[src/rtl/reflet_reset_sequencer_if.sv]
// reflet_reset_sequencer_if
// Groups the request inputs and the staged reset outputs of the Reflet reset
// sequencer. Clock and the asynchronous reset stay plain ports on the module.
//
// Signals:
//   button      raw external reset button, asynchronous, active-high
//   sw_req      software reset request, one-cycle pulse
//   wdt_req     watchdog expiry, one-cycle pulse
//   rst_mem     memory-domain reset, active-high
//   rst_periph  peripheral-domain reset, active-high
//   rst_cpu     CPU-domain reset, active-high
//   ready       high only when every domain is released
//   cause       last reset cause: 00 power/pin, 01 button, 10 software, 11 watchdog
//
// Modports:
//   master  request source / reset consumer side
//   slave   the sequencer itself
interface reflet_reset_sequencer_if;
    logic       button;
    logic       sw_req;
    logic       wdt_req;
    logic       rst_mem;
    logic       rst_periph;
    logic       rst_cpu;
    logic       ready;
    logic [1:0] cause;

    modport master (
        output button, sw_req, wdt_req,
        input  rst_mem, rst_periph, rst_cpu, ready, cause
    );

    modport slave (
        input  button, sw_req, wdt_req,
        output rst_mem, rst_periph, rst_cpu, ready, cause
    );
endinterface

[src/rtl/reflet_reset_sequencer.sv]
// reflet_reset_sequencer
// Power-on and runtime reset controller. Holds all three domains in reset for
// HOLD_CYCLES, then releases memory, peripherals and CPU STAGE_CYCLES apart.
// Watchdog, software and debounced-button requests restart the sequence from
// any state and record the cause of the restart.
//
// Ports:
//   clk    sole clock, rising edge
//   reset  asynchronous, active-high (bootstrap pulse)
//   bus    reflet_reset_sequencer_if.slave (requests in, staged resets out)
//
// state      | meaning
// S_HOLD     | all domains in reset, counting HOLD_CYCLES
// S_REL_MEM  | memory released, counting STAGE_CYCLES
// S_REL_PERIPH | memory and peripherals released, counting STAGE_CYCLES
// S_RUN      | all domains released, ready asserted
module reflet_reset_sequencer #(
    parameter int HOLD_CYCLES     = 16,
    parameter int STAGE_CYCLES    = 4,
    parameter int DEBOUNCE_CYCLES = 1024
) (
    input  logic                    clk,
    input  logic                    reset,
    reflet_reset_sequencer_if.slave bus
);
    localparam int CNT_MAX = (HOLD_CYCLES > STAGE_CYCLES) ? HOLD_CYCLES : STAGE_CYCLES;
    localparam int CNT_W   = (CNT_MAX > 1) ? $clog2(CNT_MAX) : 1;
    localparam int DB_W    = $clog2(DEBOUNCE_CYCLES);

    localparam logic [CNT_W-1:0] HOLD_LAST  = CNT_W'(HOLD_CYCLES - 1);
    localparam logic [CNT_W-1:0] STAGE_LAST = CNT_W'(STAGE_CYCLES - 1);
    localparam logic [DB_W-1:0]  DB_LAST    = DB_W'(DEBOUNCE_CYCLES - 1);

    typedef enum logic [1:0] {
        S_HOLD,
        S_REL_MEM,
        S_REL_PERIPH,
        S_RUN
    } state_t;

    state_t           r_state;
    logic [CNT_W-1:0] r_cnt;
    logic             r_rst_mem;
    logic             r_rst_periph;
    logic             r_rst_cpu;
    logic             r_ready;
    logic [1:0]       r_cause;

    logic             r_btn_meta;
    logic             r_btn_sync;
    logic             r_btn_db;
    logic             r_btn_db_q;
    logic [DB_W-1:0]  r_db_cnt;

    logic             w_btn_rise;
    logic             w_restart;
    logic [1:0]       w_req_cause;

    // Button path: two-flop synchronizer, then a level debouncer that only
    // accepts a new level after DEBOUNCE_CYCLES consecutive disagreeing edges.
    always_ff @(posedge clk or posedge reset) begin
        if (reset) begin
            r_btn_meta <= 1'b0;
            r_btn_sync <= 1'b0;
            r_btn_db   <= 1'b0;
            r_btn_db_q <= 1'b0;
            r_db_cnt   <= '0;
        end else begin
            r_btn_meta <= bus.button;
            r_btn_sync <= r_btn_meta;
            r_btn_db_q <= r_btn_db;
            if (r_btn_sync != r_btn_db) begin
                if (r_db_cnt == DB_LAST) begin
                    r_btn_db <= r_btn_sync;
                    r_db_cnt <= '0;
                end else begin
                    r_db_cnt <= r_db_cnt + DB_W'(1);
                end
            end else begin
                r_db_cnt <= '0;
            end
        end
    end

    always_comb begin
        w_btn_rise  = r_btn_db & ~r_btn_db_q;
        w_restart   = bus.wdt_req | bus.sw_req | w_btn_rise;
        // Watchdog wins over software, software over button.
        w_req_cause = bus.wdt_req ? 2'b11 : (bus.sw_req ? 2'b10 : 2'b01);
    end

    always_ff @(posedge clk or posedge reset) begin
        if (reset) begin
            r_state      <= S_HOLD;
            r_cnt        <= '0;
            r_rst_mem    <= 1'b1;
            r_rst_periph <= 1'b1;
            r_rst_cpu    <= 1'b1;
            r_ready      <= 1'b0;
            r_cause      <= 2'b00;
        end else if (w_restart) begin
            r_state      <= S_HOLD;
            r_cnt        <= '0;
            r_rst_mem    <= 1'b1;
            r_rst_periph <= 1'b1;
            r_rst_cpu    <= 1'b1;
            r_ready      <= 1'b0;
            r_cause      <= w_req_cause;
        end else begin
            case (r_state)
                S_HOLD: begin
                    // A held button pins the count so the sequence cannot start.
                    if (r_btn_db) begin
                        r_cnt <= '0;
                    end else if (r_cnt == HOLD_LAST) begin
                        r_state   <= S_REL_MEM;
                        r_cnt     <= '0;
                        r_rst_mem <= 1'b0;
                    end else begin
                        r_cnt <= r_cnt + CNT_W'(1);
                    end
                end
                S_REL_MEM: begin
                    if (r_cnt == STAGE_LAST) begin
                        r_state      <= S_REL_PERIPH;
                        r_cnt        <= '0;
                        r_rst_periph <= 1'b0;
                    end else begin
                        r_cnt <= r_cnt + CNT_W'(1);
                    end
                end
                S_REL_PERIPH: begin
                    if (r_cnt == STAGE_LAST) begin
                        r_state   <= S_RUN;
                        r_cnt     <= '0;
                        r_rst_cpu <= 1'b0;
                        r_ready   <= 1'b1;
                    end else begin
                        r_cnt <= r_cnt + CNT_W'(1);
                    end
                end
                S_RUN: begin
                    r_cnt <= '0;
                end
                default: begin
                    r_state <= S_HOLD;
                    r_cnt   <= '0;
                end
            endcase
        end
    end

    assign bus.rst_mem    = r_rst_mem;
    assign bus.rst_periph = r_rst_periph;
    assign bus.rst_cpu    = r_rst_cpu;
    assign bus.ready      = r_ready;
    assign bus.cause      = r_cause;
endmodule
[src/flat_wrapper.sv]
// flat-port wrapper written by rule: the top's interface ports become plain ports
module reflet_reset_sequencer_flat 
#(
    parameter int HOLD_CYCLES     = 16,
    parameter int STAGE_CYCLES    = 4,
    parameter int DEBOUNCE_CYCLES = 1024
)
  (clk, reset, bus_button, bus_sw_req, bus_wdt_req, bus_rst_mem, bus_rst_periph, bus_rst_cpu, bus_ready, bus_cause);
  reflet_reset_sequencer_if bus_i ();
  input  logic clk;
  input  logic reset;
  input wire logic [$bits(bus_i.button)-1:0] bus_button;
  input wire logic [$bits(bus_i.sw_req)-1:0] bus_sw_req;
  input wire logic [$bits(bus_i.wdt_req)-1:0] bus_wdt_req;
  output wire logic [$bits(bus_i.rst_mem)-1:0] bus_rst_mem;
  output wire logic [$bits(bus_i.rst_periph)-1:0] bus_rst_periph;
  output wire logic [$bits(bus_i.rst_cpu)-1:0] bus_rst_cpu;
  output wire logic [$bits(bus_i.ready)-1:0] bus_ready;
  output wire logic [$bits(bus_i.cause)-1:0] bus_cause;
  assign bus_i.button = bus_button;
  assign bus_i.sw_req = bus_sw_req;
  assign bus_i.wdt_req = bus_wdt_req;
  assign bus_rst_mem = bus_i.rst_mem;
  assign bus_rst_periph = bus_i.rst_periph;
  assign bus_rst_cpu = bus_i.rst_cpu;
  assign bus_ready = bus_i.ready;
  assign bus_cause = bus_i.cause;
  reflet_reset_sequencer #(.HOLD_CYCLES(HOLD_CYCLES), .STAGE_CYCLES(STAGE_CYCLES), .DEBOUNCE_CYCLES(DEBOUNCE_CYCLES)) u_core (.clk(clk), .reset(reset), .bus(bus_i));
endmodule
[config.mk]
export PLATFORM = asap7
export DESIGN_NAME = reflet_reset_sequencer_flat
export DESIGN_NICKNAME = d
export VERILOG_FILES = /design/src/rtl/reflet_reset_sequencer_if.sv /design/src/rtl/reflet_reset_sequencer.sv /design/src/flat_wrapper.sv
export SDC_FILE = /design/constraint.sdc
export NUM_CORES = 1
export LEC_CHECK = 0
export ABC_AREA = 1
export BUFFER_PORTS_ARGS = -buffer_cell BUFx2_ASAP7_75t_R
export CAP_MARGIN = 20
export CORE_ASPECT_RATIO = 2
export CORE_UTILIZATION = 51
export CORNER = WC
export CTS_CLUSTER_DIAMETER = 50
export DETAILED_ROUTE_END_ITERATION = 16
export HOLD_SLACK_MARGIN = 2.0
export PLACE_DENSITY = 0.71
export SLEW_MARGIN = 15
export SYNTH_ARGS = -nofsm -noshare
export SYNTH_HDL_FRONTEND = slang
export SYNTH_SLANG_ARGS = --single-unit
[constraint.sdc]
# times in ps, capacitances in fF
create_clock -name clk -period 531 [get_ports clk]
set_input_delay 53.1 -clock clk [delete_from_list [all_inputs] [get_ports clk]]
set_output_delay 53.1 -clock clk [all_outputs]
set_load 2 [all_outputs]
==> metrics.txt, run 1 <==
status=finished clean; Hold Crit Class=input pin to register; Min Hold Slack=5.418 ps; cell with the most instances after synthesis=DFFASRHQNx1; maximum vdd drop=1030 uV; sequential share of the synthesized area=51.60%; Clk pin slew, worst setup/hold paths=63 ps; Tcrit/Tclk final=66.49%; Total Wirelength=283 microns; R2R cell count=5; worst path arrival time=404 ps; Post-Syn Instances=130; FFs w/ async S/R, synth=100.0%; RSZ-0062 raised after global routing=false; pre-CTS setup slack=178.1 ps; commonest cells in the netlist=DFFASRHQNx1 (26), INVx1 (24), NAND2x1 (15), NOR2x1 (14); Synth Cell Area=19.10 sq um; static leakage=192.4 nW; Worst EP required=582 ps; Initial Util=53.49%; worst skew pair latency=73 ps; die height=10.65 microns; via/cell ratio=4.800; hold_buf cts=4; WL M4=9 microns; post-synthesis compound-gate area fraction=13.74%; WL M3=182 microns; CTS Root Cell=BUFx2; WL/cell=1.204 microns; Ports=11; share of layout cells above drive strength 1=19.65%; final-stage net count=179; die width=6.327 microns; CP Capture Type=register; fin crit period=353.1 ps; WL M2=82 microns; Final Setup Violations=0; XOR/XNOR Fraction of Synth Area=4.198%; total number of vias=1128; Synth cell types=22; FP Rows=31; P per Cell Area=2772 nW/um^2; end of the worst hold path=u_core.bus.cause[0]; drc violations=0; CP Launch Type=register; Yosys reg bits=26; Synth area leaders=DFFASRHQNx1 (52%), NAND2x1 (6.9%), NOR2x1 (6.4%), INVx1 (5.5%), OAI21x1 (4.9%); vias in the first global route=1210; GRT Util Overall=5.686%; Longest Clk Path Bufs=2; Slew HR=58.80%; gpl congestion=0.5309; CTS tree=done; simple-gate share of the synthesized area=22.82%; Least-Margin Pin Slew=131.8 ps; worst hold start=bus_sw_req; Worst Skew=7.438 ps; post-CTS setup buffers=0; post-route setup TNS=0 ps; initial DRC count=20; Hold Crit Depth=3; CP Class=register to register; die area=67.41 sq um; CP Launch Point=u_core.r_btn_db; max cap viols=0; core area=35.71 sq um; largest family of logic cells by synthesized area=simple AND/OR/NAND/NOR gates; Slew Limit Fails=0; Top FF cell, synth=DFFASRHQNx1; clk sinks=26; FMAX=2.832 GHz; ANT cells=0; post-cts resize count=0; first-pass GRT wire length=498 microns; Fin. Hold Viols=0; H-Tree Depth=1; Area Growth Syn to Fin=22.21%; Num CTS Buffers=3; largest net degree at the start of global routing=19; r2r setup slk=178 ps; cell taking the most area after synthesis=DFFASRHQNx1; terminus of the critical flop-to-flop path=u_core.r_state[1]; synthesized-area fraction occupied by adder cells=0%; HPWL after DPL=242.8 microns; global route overflow=0; setup ws final=177.9 ps; worst-path maximum fanout=7; R2R Path Start=u_core.r_btn_db; Routed Antenna Nets=0; Mean Syn Cell Area=0.1469 sq um; Detailed Routing Iterations Pass 1=2; synth warn=1; fin util=65.37%; port buffer count=10; share of the synthesized area in the top cell type=51.60%
[through the flow]
| step | instances | instance area (sq um) | power (W) |
|---|---|---|---|
| finish | 235 | 23.34 | 0.00006471 |
| global route | 235 | 23.34 | 0.00006691 |
| CTS | 235 | 23.34 | 0.00006516 |
| detailed placement | 227 | 22.66 | 0.00004310 |
| global placement | 227 | 22.66 | 0.00004291 |
| floorplan | 155 | 20.19 | 0.00004113 |
[area by class of cell]
cell class / count / area, sq um
Multi-Input combinational cell: 75 / 7.786
Fill cell: 209 / 12.36
Timing Repair Buffer: 15 / 1.094
Inverter: 27 / 1.268
Tap cell: 62 / 1.808
Sequential cell: 26 / 9.856
Tie cell: 26 / 1.137
Clock buffer: 4 / 0.3937
[worst max-delay path: stages (launching register included)]
cell and delay (ps):
DFFASRHQNx1 150, OAI21x1 76, NOR2x1 34, NAND2x1 27
NAND2x1 22, AOI21x1 20
[cells by family after synthesis]
kind of cell | count (synthesis)
buffers and inverters | 28
DFF | 26
other | 1
AOI/OAI and AO/OA | 24
and+or+nand+nor | 46
xor gates and xnor gates | 5
[layout by cell type (no fill, tap or decap), drive strengths merged]
| cell type | n |
|---|---|
| BUF | 19 |
| XNOR2 | 3 |
| OR3 | 1 |
| AND2 | 4 |
| OAI21 | 8 |
| DFFASRHQN | 26 |
| AOI211 | 1 |
| TIEHI | 26 |
| INV | 27 |
| AND3 | 6 |
| NOR2 | 15 |
| NOR3 | 2 |
| NAND2 | 16 |
| AOI21 | 7 |
| OR2 | 1 |
| NAND3 | 1 |
| XOR2 | 2 |
| AO21 | 8 |
[where the power goes]
| part | internal [W] | total (W) | switching [W] | leakage [nW] |
|---|---|---|---|---|
| clock network | 0.00000954 | 0.0000223 | 0.0000127 | 6.13 |
| registers | 0.0000310 | 0.0000326 | 0.00000154 | 55.2 |
| logic | 0.00000359 | 0.00000983 | 0.00000611 | 131 |
| total | 0.0000441 | 0.0000647 | 0.0000204 | 192 |
[per-layer routing]
metal	vias up	share of wire (%)	GRT usage, %
M1	455	-	-
M2	636	29	8.546
M3	26	64	15.43
M4	11	3.2	0.8526
M5	0	2.8	1.996
M6	0	0	0
M7	-	0	0
[registers in the layout, summed over array words and instances, names as in the netlist]
register	count
u_core.bus.rst_periph	1
u_core.r_btn_db_q	1
u_core.r_btn_sync	1
u_core.r_btn_db	1
u_core.bus.cause	2
u_core.r_state	2
u_core.bus.rst_mem	1
u_core.r_cnt	4
u_core.bus.rst_cpu	1
u_core.r_db_cnt	10
u_core.bus.ready	1
u_core.r_btn_meta	1
[worst max path at each step]
| stage | to | depth (start not counted) |
|---|---|---|
| finish | u_core.r_state[1] | 5 |
| global route | u_core.r_state[1] | 5 |
| CTS | u_core.r_state[1] | 5 |
| detailed placement | u_core.r_state[1] | 5 |
| global placement | u_core.r_state[1] | 5 |
| floorplan | u_core.r_db_cnt[8] | 6 |
No activity file was read; power rests on OpenSTA's default activity.
==> run 2: changes to the inputs <==
--- a/config.mk
+++ b/config.mk
@@ -5,7 +5,7 @@
 export SDC_FILE = /design/constraint.sdc
 export NUM_CORES = 1
 export LEC_CHECK = 0
-export ABC_AREA = 1
+export ABC_AREA = 0
 export BUFFER_PORTS_ARGS = -buffer_cell BUFx2_ASAP7_75t_R
 export CAP_MARGIN = 20
 export CORE_ASPECT_RATIO = 2
@@ -14,7 +14,7 @@
 export CTS_CLUSTER_DIAMETER = 50
 export DETAILED_ROUTE_END_ITERATION = 16
 export HOLD_SLACK_MARGIN = 2.0
-export PLACE_DENSITY = 0.71
+export PLACE_DENSITY = 0.74
 export SLEW_MARGIN = 15
 export SYNTH_ARGS = -nofsm -noshare
 export SYNTH_HDL_FRONTEND = slang
==> constraint.sdc (replaced) <==
# times in ps, capacitances in fF
create_clock -name clk -period 300 [get_ports clk]
set_input_delay 30 -clock clk [delete_from_list [all_inputs] [get_ports clk]]
set_output_delay 30 -clock clk [all_outputs]
set_load 2 [all_outputs]
==> metrics.txt, run 2 <==
Top FF cell, synth=DFFASRHQNx1 (unchanged); max cap viols=0 (unchanged); WL/cell=1.290 microns (was 1.204 microns); P per Cell Area=4502 nW/um^2 (was 2772 nW/um^2); Final Setup Violations=7 (was 0); gpl congestion=0.5608 (was 0.5309); Worst EP required=350 ps (was 582 ps); port buffer count=10 (unchanged); CP Launch Type=register (unchanged); Slew Limit Fails=0 (unchanged); global route overflow=0 (unchanged); drc violations=0 (unchanged); Area Growth Syn to Fin=34.20% (was 22.21%); maximum vdd drop=2221 uV (was 1030 uV); Ports=11 (unchanged); CP Capture Type=register (unchanged); synth warn=1 (unchanged); static leakage=237.7 nW (was 192.4 nW); CTS Root Cell=BUFx2 (unchanged); worst skew pair latency=74 ps (was 73 ps); FFs w/ async S/R, synth=100.0% (unchanged); Filler cells=179 (was 209); Reg with most FFs=u_core.r_db_cnt (unchanged); die width=6.189 microns (was 6.327 microns); Power, Total=0.0001082 W (was 0.00006471 W); Detailed Routing Iterations Pass 1=2 (unchanged); FMAX=2.977 GHz (was 2.832 GHz); worst path arrival time=386 ps (was 404 ps); die height=10.38 microns (was 10.65 microns); ANT cells=0 (unchanged); Initial Util=53.16% (was 53.49%); cell taking the most area after synthesis=DFFASRHQNx1 (unchanged); setup ws final=-35.87 ps (was 177.9 ps); cell with the most instances after synthesis=DFFASRHQNx1 (unchanged); vias in the first global route=1232 (was 1210); first-pass GRT wire length=526 microns (was 498 microns); clk sinks=26 (unchanged); fin crit period=335.9 ps (was 353.1 ps); Synth cell types=25 (was 22); Longest Clk Path Bufs=2 (unchanged); sequential share of the synthesized area=55.05% (was 51.60%); Tcrit/Tclk final=112.0% (was 66.49%); Synth Cell Area=17.90 sq um (was 19.10 sq um); failing checks=negative setup slack; Largest regs=u_core.r_db_cnt (10), u_core.r_cnt (4) (unchanged); worst-path maximum fanout=5 (was 7); HPWL after DPL=253.7 microns (was 242.8 microns); most common cell after layout, fill and taps aside=BUFx2; total number of vias=1231 (was 1128); Num CTS Buffers=3 (unchanged); Hold Crit Class=input pin to register (unchanged); core area=33.68 sq um (was 35.71 sq um); most frequent cells in the layout=BUFx2 (38), DFFASRHQNx1 (26), TIEHIx1 (26), INVx1 (17), AND3x1 (8) (was DFFASRHQNx1 (26), TIEHIx1 (26), INVx1 (24), BUFx2 (18), NAND2x1 (15)); Synth area leaders=DFFASRHQNx1 (55%), INVx1 (4.2%), AND3x1 (3.9%), OAI21x1 (3.9%), XOR2x2 (3.6%) (was DFFASRHQNx1 (52%), NAND2x1 (6.9%), NOR2x1 (6.4%), INVx1 (5.5%), OAI21x1 (4.9%)); CP Class=register to register (unchanged); share of the synthesized area in the top cell type=55.05% (was 51.60%); FF/Latch Area=9.856 sq um (unchanged); share of layout cells above drive strength 1=40.45% (was 19.65%); Mean Syn Cell Area=0.1613 sq um (was 0.1469 sq um); commonest cells in the netlist=DFFASRHQNx1 (26), INVx1 (17), AND3x1 (8) (was DFFASRHQNx1 (26), INVx1 (24), NAND2x1 (15), NOR2x1 (14)); CTS tree=done (unchanged); Routed Antenna Nets=0 (unchanged); initial DRC count=3 (was 20); via/cell ratio=5.172 (was 4.800); max reg flops=10 (unchanged); final-stage net count=184 (was 179); area of the multi-input gates=6.926 sq um (was 7.786 sq um); largest net degree at the start of global routing=15 (was 19); Min Hold Slack=6.148 ps (was 5.418 ps); Post-Syn Instances=111 (was 130); die area=64.23 sq um (was 67.41 sq um); Total Wirelength=307 microns (was 283 microns); Worst Skew=7.891 ps (was 7.438 ps); Clk pin slew, worst setup/hold paths=64 ps (was 63 ps); H-Tree Depth=1 (unchanged); RSZ-0062 raised after global routing=true (was false); Yosys reg bits=26 (unchanged); FP Rows=30 (was 31); status=complete, but fails checks (was finished clean); GRT Util Overall=6.551% (was 5.686%); Fin. Hold Viols=0 (unchanged); Least-Margin Pin Slew=134.5 ps (was 131.8 ps); Slew HR=57.96% (was 58.80%)
[run 2: cell count changes in the layout (fill, tap and decap cells not counted), moves of 3 or more]
cell	before	now
XNOR2x2	3	0
OA21x2	0	6
BUFx3	0	6
AND4x1	0	3
NAND2x1	15	3
BUFx2	18	38
AO21x1	8	3
AOI21x1	7	3
OA211x2	0	4
NOR2x1	14	2
INVx1	24	17
[run 2: cells by family (layout without fill, tap and decap cells)]
logic type             Yosys count  count (layout)  synth area share, %
buffers and inverters           21              63                6.352
flip-flops                      26              26                55.05
AND/OR/NAND/NOR                 34              34                18.16
AO/OA/AOI/OAI                   25              25                16.61
other                            1              26               0.2443
XOR/XNOR                         4               4                3.583
[run 2: timing repair]
item	4_1_cts	5_1_grt
resized for setup	2	1
pin swaps	5	2
hold endpoints to repair	10	0
setup buffers	1	2
hold buffers	7	0
setup endpoints to repair	7	9
[run 2: final cells by class]
cell class	instances	area share, %
repair buffers	42	13.41
multi-input cells	63	28.82
inverters	17	3.095
clock buffers	4	1.638
flip-flops and latches	26	41.02
tie cells	26	4.733
well taps	60	7.282
[run 2: path summary, 6_finish.rpt]
kind | startpoint | endpoint | slack [ps] | cells after the start
min in group asynchronous | reset | u_core.r_db_cnt[9] | 25 | 4
setup reg to reg | u_core.r_db_cnt[1] | u_core.r_db_cnt[6] | -36 | 4
max in group asynchronous | reset | u_core.r_db_cnt[8] | 167 | 5
hold / removal | bus_wdt_req | u_core.bus.cause[0] | 6 | 3
setup / recovery | u_core.r_db_cnt[1] | u_core.r_db_cnt[6] | -36 | 4
hold reg to reg | u_core.r_btn_meta | u_core.r_btn_sync | 67 | 1
[run 2: routing by layer]
metal,wire length [microns],track usage (%)
M5,9,2.293
M6,0,0
M7,0,0
M3,191,15.75
M2,92,11.79
M4,14,1.258
[run 2: where the power goes]
group / internal, W / switching (W)
sequential: 0.0000530 / 0.000000959
combinational: 0.00000624 / 0.00000799
clock: 0.0000169 / 0.0000229
total: 0.0000761 / 0.0000318
[run 2: through the flow]
stage	setup TNS [ps]	cells	area (sq um)	utilization, %	setup WS [ps]
after floorplan	-124.9	136	19.06	-	-36.51
after CTS	-210.5	236	23.85	70.82	-36.09
after detailed placement	-168.7	224	22.85	67.84	-29.50
after global placement	-138.8	224	22.85	67.84	-28.68
after global routing	-259.2	238	24.03	71.34	-42.19
final	-204.8	238	24.03	71.34	-35.87
[run 2: worst max-delay path, cell delays in order, from the launching register on]
cell and delay, ps:
DFFASRHQNx1 108, OR5x1 104, BUFx3 43, OAI21x1 17, OA211x2 40
